### src/rtl/result_unpacker_pkg.sv
// Shared packing constants for the operand buffer and the result unpacker.
// Defines element widths and the half-select encoding once.
package result_unpacker_pkg;
  localparam int ELEM_W = 32;
  localparam int PAIR_W = 64;
  localparam logic HALF_HI = 1'b0;
  localparam logic HALF_LO = 1'b1;
endpackage

### src/rtl/result_unpacker_mem.sv
// Result entry storage: DEPTH x PAIR_W registers.
// Synchronous write port, asynchronous read port; contents are not reset.
module result_unpacker_mem
  import result_unpacker_pkg::*;
#(
  parameter int DEPTH = 16,
  parameter int AW = $clog2(DEPTH)
) (
  input  logic              clk,
  input  logic              we,
  input  logic [AW-1:0]     waddr,
  input  logic [PAIR_W-1:0] wdata,
  input  logic [AW-1:0]     raddr,
  output logic [PAIR_W-1:0] rdata
);
  logic [PAIR_W-1:0] mem [DEPTH];

  always_ff @(posedge clk) begin
    if (we) mem[waddr] <= wdata;
  end

  assign rdata = mem[raddr];
endmodule

### src/rtl/result_unpacker.sv
// Queues 64-bit result beats and replays them as 32-bit words, high half first.
// Define RESULT_UNPACKER_OVF_EN to add the ovf / drop_cnt overflow monitor.
module result_unpacker
  import result_unpacker_pkg::*;
#(
  parameter int DEPTH = 16,
  localparam int AW = $clog2(DEPTH)
) (
  input  logic              clk,
  input  logic              rst,
  input  logic              clear,
  input  logic [PAIR_W-1:0] in_data,
  input  logic              in_valid,
  output logic              in_ready,
  output logic [ELEM_W-1:0] out_data,
  output logic              out_valid,
  input  logic              out_ready,
  output logic [AW+1:0]     word_count
`ifdef RESULT_UNPACKER_OVF_EN
  ,
  output logic              ovf,
  output logic [15:0]       drop_cnt
`endif
);
  localparam logic [AW:0] FULL = (AW+1)'(DEPTH);
  localparam logic [AW:0] ONE = (AW+1)'(1);

  logic [AW-1:0]     wr_ptr;
  logic [AW-1:0]     rd_ptr;
  logic [AW:0]       cnt;
  logic [AW:0]       cnt_n;
  logic              half;
  logic              half_n;
  logic              full;
  logic              push;
  logic              pop;
  logic              retire;
  logic [PAIR_W-1:0] head;

  assign full = (cnt == FULL);
  assign in_ready = !full && !rst;
  assign out_valid = (cnt != '0);
  assign push = in_valid && in_ready;
  assign pop = out_valid && out_ready;
  assign retire = pop && (half == HALF_LO);
  assign out_data = (half == HALF_LO) ? head[ELEM_W-1:0]
                                      : head[PAIR_W-1:ELEM_W];

  result_unpacker_mem #(
    .DEPTH(DEPTH),
    .AW   (AW)
  ) u_mem (
    .clk  (clk),
    .we   (push && !clear),
    .waddr(wr_ptr),
    .wdata(in_data),
    .raddr(rd_ptr),
    .rdata(head)
  );

  always_comb begin
    cnt_n = cnt;
    half_n = half;
    if (clear) begin
      cnt_n = '0;
      half_n = HALF_HI;
    end else begin
      if (push) cnt_n = cnt_n + ONE;
      if (retire) cnt_n = cnt_n - ONE;
      if (pop) half_n = ~half;
    end
  end

  always_ff @(posedge clk or posedge rst) begin
    if (rst) begin
      wr_ptr <= '0;
      rd_ptr <= '0;
      cnt <= '0;
      half <= HALF_HI;
      word_count <= '0;
    end else begin
      cnt <= cnt_n;
      half <= half_n;
      // count of pending words: two per entry, minus one if the high half left
      word_count <= {cnt_n, 1'b0} - (AW+2)'(half_n);
      if (clear) begin
        wr_ptr <= '0;
        rd_ptr <= '0;
      end else begin
        if (push) wr_ptr <= wr_ptr + AW'(1);
        if (retire) rd_ptr <= rd_ptr + AW'(1);
      end
    end
  end

`ifdef RESULT_UNPACKER_OVF_EN
  logic drop;
  assign drop = in_valid && full && !clear;

  always_ff @(posedge clk or posedge rst) begin
    if (rst) begin
      ovf <= 1'b0;
      drop_cnt <= '0;
    end else if (clear) begin
      ovf <= 1'b0;
      drop_cnt <= '0;
    end else if (drop) begin
      ovf <= 1'b1;
      if (drop_cnt != 16'hFFFF) drop_cnt <= drop_cnt + 16'd1;
    end
  end
`endif
endmodule

### config.mk
export PLATFORM = asap7
export DESIGN_NAME = result_unpacker
export DESIGN_NICKNAME = d
export VERILOG_FILES = /design/src/rtl/result_unpacker_pkg.sv /design/src/rtl/result_unpacker_mem.sv /design/src/rtl/result_unpacker.sv
export SDC_FILE = /design/constraint.sdc
export NUM_CORES = 1
export LEC_CHECK = 0
export BUFFER_PORTS_ARGS = -buffer_cell BUFx4_ASAP7_75t_R
export CAP_MARGIN = 25
export CORE_UTILIZATION = 53
export CORNER = WC
export DETAILED_ROUTE_END_ITERATION = 6
export MAX_ROUTING_LAYER = M5
export PLACE_DENSITY_LB_ADDON = 0.12
export SYNTH_ARGS = -nofsm -noshare
export SYNTH_HDL_FRONTEND = slang
export SYNTH_SLANG_ARGS = --single-unit
### constraint.sdc
# times in ps, capacitances in fF
create_clock -name clk -period 522 [get_ports clk]
set_input_delay 104.4 -clock clk [delete_from_list [all_inputs] [get_ports clk]]
set_output_delay 104.4 -clock clk [all_outputs]
set_load 3 [all_outputs]
==> run summary, run 1 <==
- **Congestion Overflow GR** 0
- **fraction of final layout cells sized beyond drive strength 1** 23.9%
- **placement-stage worst setup slack** -118 ps
- **placed cell count** 6076
- **Hold Vio Cnt, Final** 0
- **largest net degree at the start of global routing** 67
- **count of final setup violators** 847
- **average instance area after synthesis** 0.123 um^2
- **area enclosed by the die boundary** 1490 um^2
- **main area contributors after synthesis** DFFHQNx1, AO21x1, NOR2x1
- **Core Box Area** 1330 um^2
- **number of routed nets with antenna violations** 0
- **final max-slew violation count** 0
- **endpoint class of the critical path** output port
- **timing-limited maximum frequency** 1230 MHz
- **area fraction in compound gates after synthesis** 23.3%
- **CTS Buf Count** 58
- **Rel. slew slack** 35.3%
- **summed area of non-filler cells in the final layout** 791 um^2
- **first-pass GRT wire length** 23.7 mm
- **final core utilization** 59.5%
- **total length of routed M3 wires** 8.09 mm
- **number of nets in the layout** 6001
- **vias in the first global route** 41.5k
- **number of detailed-routing iterations run before antenna repair** 6
- **DRC viols** 0
- **total M4 wirelength after detailed routing** 1.62 mm
- **share of the clock period used by the worst path after layout** 155%
- **measured slew at the worst slew-check pin** 207 ps
- **standard-cell rows** 135
- **Period minus WS final** 811 ps
- **Max stage delay on crit path** 103 ps
- **Die Width** 38.6 um
- **wire length the detailed router placed on M2** 6.98 mm
- **Final HPWL DP** 10.6 mm
- **max cap viols** 0
- **LEAKAGE** 11300 nW
- **CTS tree** done
- **RSZ-0062 raised after global routing** true
- **Worst path top cell family by delay** buffers and inverters
- **master of the slowest instance on the critical path** DFFASRHQNx1
- **CP Data Required Time** 418 ps
- **post-synthesis xor/xnor area fraction** 0.249%
- **Final Wtd Congestion** 0.620
- **post-synthesis sequential area ratio** 43.1%
- **path category of the worst min-delay check** in2reg
- **portion of synthesized cell area occupied by the leading cell type** 42.1%
- **clock latency reported for the late side of the worst-skew pair** 164 ps
- **routed vias** 49.1k
- **Worst Setup Start Kind** flip-flop
- **Total Wirelength** 17.0 mm
- **post-layout power** 4.30 mW
- **post-synthesis instance area** 709 um^2
- **worst hold slack across all endpoints** 12.1 ps
- **Clock Tree Root** BUFx8
- **warnings from Yosys** 1
- **dpl cell area** 732 um^2
- **number of primary I/O pins** 109
- **area added between synthesis and finish** 11.5%
- **buffers added on ports** 108
- **Vias/cell** 7.78
- **most used flip-flop cell after synthesis** DFFHQNx1
- **WS Path Type** reg2out
- **pwr/cell area** 5440 nW/um^2
- **Gate Count Post-Synth** 5748
- **Max VDD drop** 3440 uV
- **cell type with the highest aggregate area in the netlist** DFFHQNx1
- **run status** finished, violations left
- **violated checks** setup timing
- **Setup Skew** 23.1 ps
- **number of design-rule violations left by the first detailed-router iteration** 1181
- **share of flip-flops with an asynchronous set or reset after synthesis** 1.82%
- **register clock-pin slew on the reported worst setup and hold paths** 27 ps
- **largest family of logic cells by synthesized area** simple AND/OR/NAND/NOR gates
- **vertical extent of the die** 38.6 um
- **final worst-path setup slack** -289 ps
- **non-filler cells in the finished layout** 6312
- **critical path buffer and inverter count** 4
- **number of distinct library cells after synthesis** 37
- **largest fanout on the critical path** 12
- **area share of fa/ha/maj cells after synthesis** 0%
- **largest buffer count on any clock path** 3
- **worst path cell trace** BUFx6f, BUFx12f, BUFx3, NAND2x1, OA211x2, OR3x1, AND3x1, AO21x1, OA21x2, BUFx4
- **register bit total from synthesis** 1043
- **maximum level of the CTS H-tree** 2
- **share of synthesized cell area in and, or, nand and nor gates** 23.9%
- **initial core utilization** 53.3%
- **Clock Sinks** 1043
- **Avg WL per Cell** 2.69 um
- **GR Util All Layers** 16.4%
- **Inserted Diodes** 0
- **crit path DAT** 706 ps
- **Post-Route Setup TNS** -20176 ps
layout make-up:
cell class | instances | area, um^2
Fill cell | 7006 | 539
Multi-Input combinational cell | 3656 | 343
Sequential cell | 1043 | 306
Timing Repair Buffer | 618 | 83.3
Clock buffer | 93 | 23.7
Inverter | 536 | 23.6
Tap cell | 338 | 9.86
Tie cell | 19 | 0.831
Clock inverter | 9 | 0.714
metal layers:
layer  GRT usage, %  vias up  share of wire [%]
M6                -        0                  0
M2             31.9    27300                 41
M5             1.74        0                1.6
M3             25.3     2446                 48
M7                -        -                  0
M4             2.40      189                9.6
M1                -    19100                  -
cell usage in the layout (no fill, tap or decap), drive strengths merged:
master and n:
AO21 1153, NOR2 1074, DFFHQN 1024, BUF 711, INV 545, NAND2 490, OA211 481, OR3 231
AND3 112, OA21 68, DFFASRHQN 19, TIEHI 19, AND2 12, XNOR2 10, OAI21 5, OR4 4
AND4 4, OR2 3, NOR3 2, AND5 1, AOI211 1, AO211 1, AOI21 1, XOR2 1
AO221 1, OA31 1
cell usage after synthesis (12+ instances only):
cell         number
NOR2x1         1073
DFFASRHQNx1      19
BUFx6f           45
AND3x1          112
OA211x2         481
BUFx3            60
AO21x1         1153
DFFHQNx1       1024
INVx1           536
OA21x2           68
BUFx4f           28
AND2x2           12
BUFx2           373
NAND2x1         489
OR3x1           229
final timing paths:
path                                  start               end  slack [ps]  depth (start not counted)
setup / recovery                  rd_ptr[1]       out_data[5]        -289                         10
hold / removal                   in_data[0]  u_mem.mem[11][0]          12                          2
setup reg to reg                     cnt[1]  u_mem.mem[11][1]         -36                         10
hold reg to reg            u_mem.mem[1][54]  u_mem.mem[1][54]          98                          2
max in group asynchronous               rst     word_count[4]         406                          4
min in group asynchronous               rst            cnt[4]          56                          4
flip-flops by register name, indices dropped and copies added, names as in the netlist:
signal and count:
cnt 5, word_count 6, wr_ptr 4, u_mem.mem 1024, rd_ptr 4
timing repair:
item	CTS	global route
resized for setup	156	264
cloned	4	46
pin swaps	12	19
setup buffers	15	32
hold buffers	31	7
endpoints found under the hold margin	195	31
endpoints found under the setup margin	455	916
cells by family (layout without fill, tap and decap cells):
kind of cell	after synthesis	after routing
other	1	19
AND/OR/NAND/NOR	1933	1933
buffers and inverters	1048	1256
XOR/XNOR	11	11
AO/OA/AOI/OAI	1712	1712
flip-flops	1043	1043
power breakdown:
part,switching [mW],internal [mW]
sequential,0.126,2.09
combinational,0.278,0.406
clock,0.645,0.748
No activity file was read; power rests on OpenSTA's default activity.
==> run 2: changes to the inputs <==
Clock period 522 ps to 960 ps, I/O delays scaled along.
==> run summary, run 2 (same netlist as run 1, synthesis figures left out) <==
- **biggest regs** u_mem.mem (1024), word_count (6), cnt (5)
- **Congestion Overflow GR** 0, unchanged
- **placed cell count** 5816, -4.3%
- **worst flop-to-flop path endpoint** u_mem.mem[1][25]
- **master of the slowest instance on the critical path** DFFASRHQNx1
- **hold path startpoint** clear
- **LEAKAGE** 8980 nW, -21%
- **number of primary I/O pins** 109, unchanged
- **Clock Sinks** 1043, unchanged
- **run status** complete, no violations
- **buffers added on ports** 108, unchanged
- **WS Path Type** reg2out
- **register clock-pin slew on the reported worst setup and hold paths** 25 ps, -2 ps
- **largest net degree at the start of global routing** 96, +43%
- **worst hold slack across all endpoints** 73.1 ps, +60.9 ps
- **Final HPWL DP** 8.97 mm, -16%
- **worst path cell trace** BUFx6f, BUFx10, BUFx12f, OA211x2, OR3x1, AND3x1, AO21x1, OA21x2, BUFx4
- **GR Util All Layers** 16.0%, -0.35 points
- **largest buffer count on any clock path** 3, unchanged
- **Total Wirelength** 15.7 mm, -7.4%
- **timing-limited maximum frequency** 1060 MHz
- **Avg WL per Cell** 2.65 um, -1.5%
- **vertical extent of the die** 38.6 um, unchanged
- **final worst-path setup slack** 17.6 ps, +306 ps
- **most frequent standard cell in the layout excluding fill and tap cells** AO21x1
- **register-to-register path setup slack** 261 ps, +297 ps
- **Max stage delay on crit path** 95 ps, -8 ps
- **wire length the detailed router placed on M2** 6.75 mm, -3.3%
- **Setup Skew** 17.5 ps, -5.55 ps
- **number of routed nets with antenna violations** 0, unchanged
- **dpl cell area** 700 um^2, -4.4%
- **crit path DAT** 750 ps, +44 ps
- **Die Width** 38.6 um, unchanged
- **vias in the first global route** 39.8k, -4.1%
- **Inserted Diodes** 0, unchanged
- **CTS Buf Count** 59, +1.7%
- **worst flop-to-flop path startpoint** cnt[1]
- **post-layout power** 2.35 mW, -45%
- **max cap viols** 0, unchanged
- **Largest register FFs** 1024, unchanged
- **Rel. slew slack** 7.60%, -28 points
- **most used cells in the layout excluding fill and tap cells** AO21x1, NOR2x1, DFFHQNx1, INVx1, NAND2x1
- **standard-cell rows** 135, unchanged
- **Period minus WS final** 942 ps
- **maximum level of the CTS H-tree** 2, unchanged
- **total M4 wirelength after detailed routing** 1.50 mm, -7.8%
- **final max-slew violation count** 0, unchanged
- **register name with the most flops** u_mem.mem
- **Vias/cell** 7.85, +0.91%
- **Cells on Worst Hold Path** 2, unchanged
- **summed area of non-filler cells in the final layout** 729 um^2, -7.8%
- **Max VDD drop** 1710 uV, -50%
- **Core Box Area** 1330 um^2, unchanged
- **largest fanout on the critical path** 82, +70
- **Final Wtd Congestion** 0.608, -2.1%
- **number of hold buffers added after cts** 0, -100%
- **non-filler cells in the finished layout** 5937, -5.9%
- **final core utilization** 54.8%, -4.7 points
- **measured slew at the worst slew-check pin** 296 ps, +88.7 ps
- **fraction of final layout cells sized beyond drive strength 1** 16.6%, -7.3 points
- **fill cell instance count of the final layout** 6999, -0.10%
- **placement-stage worst setup slack** 160 ps, +279 ps
- **pwr/cell area** 3220 nW/um^2, -41%
- **clock latency reported for the late side of the worst-skew pair** 159 ps, -5 ps
- **endpoint class of the critical path** output port
- **area added between synthesis and finish** 2.79%
- **number of detailed-routing iterations run before antenna repair** 4, -2
- **path category of the worst min-delay check** in2reg
- **CP Data Required Time** 768 ps, +350 ps
- **Hold Vio Cnt, Final** 0, unchanged
- **area enclosed by the die boundary** 1490 um^2, unchanged
- **first-pass GRT wire length** 23.1 mm, -2.7%
- **DRC viols** 0, unchanged
- **number of design-rule violations left by the first detailed-router iteration** 1132, -4.1%
- **Worst Setup Start Kind** flip-flop
- **CTS tree** done
- **hold endpoint** cnt[4]
- **Post-Route Setup TNS** 0 ps, +20176 ps
- **number of nets in the layout** 5620, -6.3%
- **number of cells traversed by the worst register-to-register path** 8, -2
- **initial core utilization** 53.3%, unchanged
- **Clock Tree Root** BUFx8
- **total length of routed M3 wires** 7.19 mm, -11%
- **count of final setup violators** 0, -100%
- **share of the clock period used by the worst path after layout** 98.2%
- **routed vias** 46.6k, -5.1%
run 2: cell count changes in the layout (fill, tap and decap cells not counted), moves of 10 or more:
cell	previous run	this run
AO21x1	1143	1153
AO21x2	10	0
BUFx12f	100	4
BUFx2	148	45
BUFx3	64	20
BUFx4	98	109
BUFx4f	35	12
BUFx5	5	30
BUFx6f	180	24
NOR2x1	980	1073
NOR2x2	94	1
run 2: final cells by class:
| class | count | area [um^2] | share of cell area, % |
|---|---|---|---|
| Clock inverter | 11 | 1.05 | 0.144 |
| Sequential cell | 1043 | 306 | 41.9 |
| Clock buffer | 98 | 25.2 | 3.46 |
| Inverter | 536 | 23.6 | 3.24 |
| Tap cell | 338 | 9.86 | 1.35 |
| Tie cell | 19 | 0.831 | 0.114 |
| Timing Repair Buffer | 235 | 25.9 | 3.55 |
| Multi-Input combinational cell | 3656 | 337 | 46.2 |
| Timing Repair inverter | 1 | 0.0583 | 0.00800 |
run 2: worst max-delay path by stage:
stage               cells after the start  slack, ps       from            to
floorplan                               9        316  rd_ptr[1]  out_data[24]
global placement                        9        161  rd_ptr[1]   out_data[5]
detailed placement                      9        160  rd_ptr[1]   out_data[5]
CTS                                     7         -4  rd_ptr[0]  out_data[10]
global route                           10         -7  rd_ptr[1]  out_data[20]
finish                                  9         18  rd_ptr[1]   out_data[5]
run 2: where the power goes:
part           total, mW  switching (mW)  internal [mW]
Sequential          1.20          0.0661           1.13
Combinational      0.357           0.145          0.207
Clock              0.788           0.354          0.434
Total               2.35           0.564           1.78
run 2: worst max-delay path: cells and delay by family, from the launching register on:
kind / cells / cell delay (ps)
AO/OA/AOI/OAI: 3 / 188
buffers and inverters: 4 / 164
flip-flops: 1 / 95
AND/OR/NAND/NOR: 2 / 73
run 2: what timing repair did:
| action | in CTS | in global routing |
|---|---|---|
| endpoints found under the setup margin | 26 | 31 |
| pin swaps | 0 | 4 |
| gates resized for setup | 22 | 34 |
| setup buffers | 0 | 10 |
| cloned | 0 | 2 |
run 2: metal layers:
| layer | share of wire, % | global-route usage [%] | up-vias |
|---|---|---|---|
| M1 | - | - | 18400 |
| M2 | 43 | 31.6 | 25900 |
| M3 | 46 | 24.1 | 2139 |
| M4 | 9.5 | 2.85 | 175 |
| M5 | 1.8 | 1.57 | 0 |
| M6 | 0 | - | 0 |
| M7 | 0 | - | - |
==> run 3: changes to the inputs <==
Settings changed: CORE_UTILIZATION 53 to 60.
==> run summary, run 3 (same netlist as run 1, synthesis figures left out) <==
- **pwr/cell area** 3170 nW/um^2, -1.6%
- **Hold Vio Cnt, Final** 0, unchanged
- **final max-slew violation count** 0, unchanged
- **endpoint class of the critical path** output port
- **Max VDD drop** 1810 uV, +6.2%
- **first-pass GRT wire length** 22.4 mm, -3.0%
- **RSZ-0062 raised after global routing** true
- **share of the clock period used by the worst path after layout** 106%, +7.3 points
- **Final Wtd Congestion** 0.610, +0.40%
- **Die Width** 36.4 um, -5.7%
- **CTS Buf Count** 56, -5.1%
- **area added between synthesis and finish** 1.88%
- **number of nets in the layout** 5588, -0.57%
- **Period minus WS final** 1013 ps, +70.5 ps
- **Rel. slew slack** 5.65%, -1.9 points
- **most used cells in the layout excluding fill and tap cells** AO21x1, NOR2x1, DFFHQNx1, INVx1, NAND2x1
- **Worst Setup Start Kind** flip-flop
- **initial core utilization** 60.2%, +6.9 points
- **fraction of power consumed by the clock network** 32.0%, -1.6 points
- **Total Wirelength** 15.0 mm, -4.6%
- **Largest register FFs** 1024, unchanged
- **maximum level of the CTS H-tree** 2, unchanged
- **largest net degree at the start of global routing** 125, +30%
- **Inserted Diodes** 0, unchanged
- **Core Box Area** 1180 um^2, -11%
- **Final HPWL DP** 8.37 mm, -6.7%
- **DRC viols** 0, unchanged
- **LEAKAGE** 8810 nW, -1.9%
- **number of detailed-routing iterations run before antenna repair** 6, +2
- **buffers added on ports** 108, unchanged
- **number of routed nets with antenna violations** 0, unchanged
- **area enclosed by the die boundary** 1320 um^2, -11%
- **final core utilization** 61.4%, +6.6 points
- **CP Data Required Time** 768 ps, about the same
- **number of design-rule violations left by the first detailed-router iteration** 1113, -1.7%
- **largest fanout on the critical path** 124, +51%
- **vertical extent of the die** 36.4 um, -5.7%
- **measured slew at the worst slew-check pin** 302 ps, +6.23 ps
- **biggest regs** u_mem.mem (1024), word_count (6), cnt (5)
- **Clock Sinks** 1043, unchanged
- **register name with the most flops** u_mem.mem
- **sequential power share** 52.5%, +1.2 points
- **proportion of total power due to net switching** 24.4%, +0.35 points
- **standard-cell rows** 127, -5.9%
- **Congestion Overflow GR** 0, unchanged
- **timing-limited maximum frequency** 987 MHz, -7.0%
- **vias in the first global route** 40.3k, +1.3%
- **worst hold slack across all endpoints** 72.9 ps, -0.225 ps
- **number of primary I/O pins** 109, unchanged
- **fraction of final layout cells sized beyond drive strength 1** 16.2%, -0.48 points
- **clock latency reported for the late side of the worst-skew pair** 159 ps, about the same
- **count of final setup violators** 14, +14
- **Vias/cell** 7.87, +0.25%
- **WS Path Type** reg2out
- **final worst-path setup slack** -53.0 ps, -70.5 ps
- **Int Power** 1.72 mW, -2.9%
- **most frequent standard cell in the layout excluding fill and tap cells** AO21x1
- **largest buffer count on any clock path** 3, unchanged
- **Cells on Worst Hold Path** 2, unchanged
- **path category of the worst min-delay check** in2reg
- **Clock Tree Root** BUFx8
- **Avg WL per Cell** 2.55 um, -3.8%
- **crit path DAT** 821 ps, +71 ps
- **register-to-register path setup slack** 216 ps, -45 ps
- **Setup Skew** 18.8 ps, +1.29 ps
- **routed vias** 46.3k, -0.65%
- **Combinational Power Share** 15.5%, +0.3 points
- **max cap viols** 0, unchanged
- **register clock-pin slew on the reported worst setup and hold paths** 25 ps, about the same
- **CTS tree** done
- **GR Util All Layers** 17.4%, +1.3 points
- **number of cells traversed by the worst register-to-register path** 8, unchanged
- **violated checks** setup timing
- **switching power summed over all nets** 558 uW, -1.1%
- **run status** finished, violations left
## run 3: final timing paths
path / start / endpoint
setup / recovery: rd_ptr[0] / out_data[27]
hold reg to reg: u_mem.mem[1][54] / u_mem.mem[1][54]
min in group asynchronous: rst / word_count[0]
hold / removal: clear / cnt[4]
max in group asynchronous: rst / wr_ptr[3]
setup reg to reg: cnt[1] / u_mem.mem[1][34]
## run 3: power groups by stage
stage          Clock [mW]  Sequential (mW)  Combinational [mW]
3_5_place_dp            0             1.24               0.353
6_report            0.732             1.20               0.356
3_3_place_gp            0             1.24               0.351
5_1_grt             0.765             1.21               0.374
2_1_floorplan           0             1.23               0.293
4_1_cts             0.736             1.20               0.355
## run 3: timing repair
| item | CTS | global route |
|---|---|---|
| hold buffers | 0 | 0 |
| setup endpoints to repair | 31 | 32 |
| gates cloned | 1 | 0 |
| setup buffers | 2 | 0 |
| gates resized for setup | 14 | 30 |
## run 3: routing by layer
layer,vias to the layer above,share of wire [%],track usage [%],routed length (um)
M7,-,0,-,0
M6,0,0,-,0
M5,0,2.3,2.05,339
M4,203,11,2.86,1580
M3,2310,46,26.6,6950
M2,25400,41,33.6,6130
M1,18300,-,-,-
## run 3: worst max-delay path, stage by stage (launching register included)
cell and delay (ps):
DFFASRHQNx1 88, BUFx3 44, BUFx10 62, OA211x2 133
OR3x1 49, AND3x1 29, OR3x1 76, OA21x2 46
BUFx4 45
## run 3: stage by stage
| stage | cells | worst slack [ps] | power [mW] | TNS (ps) | area, um^2 |
|---|---|---|---|---|---|
| floorplan | 5766 | 316 | 1.52 | 0 | 710 |
| global placement | 5776 | 140 | 1.59 | 0 | 698 |
| detailed placement | 5776 | 136 | 1.59 | 0 | 698 |
| CTS | 5884 | -6.20 | 2.29 | -30.5 | 722 |
| global route | 5884 | -11.6 | 2.35 | -45.0 | 723 |
| finish | 5884 | -53.0 | 2.29 | -442 | 723 |
## run 3: layout make-up
| type | instances | area [um^2] |
|---|---|---|
| timing repair buffer | 206 | 22.8 |
| clock inverter | 13 | 1.17 |
| sequential | 1043 | 306 |
| timing repair inverter | 1 | 0.0583 |
| tie | 19 | 0.831 |
| clock buffer | 92 | 22.3 |
| multi-input combinational | 3656 | 337 |
| fill | 6328 | 455 |
| inverter | 536 | 23.6 |
| tap | 318 | 9.27 |
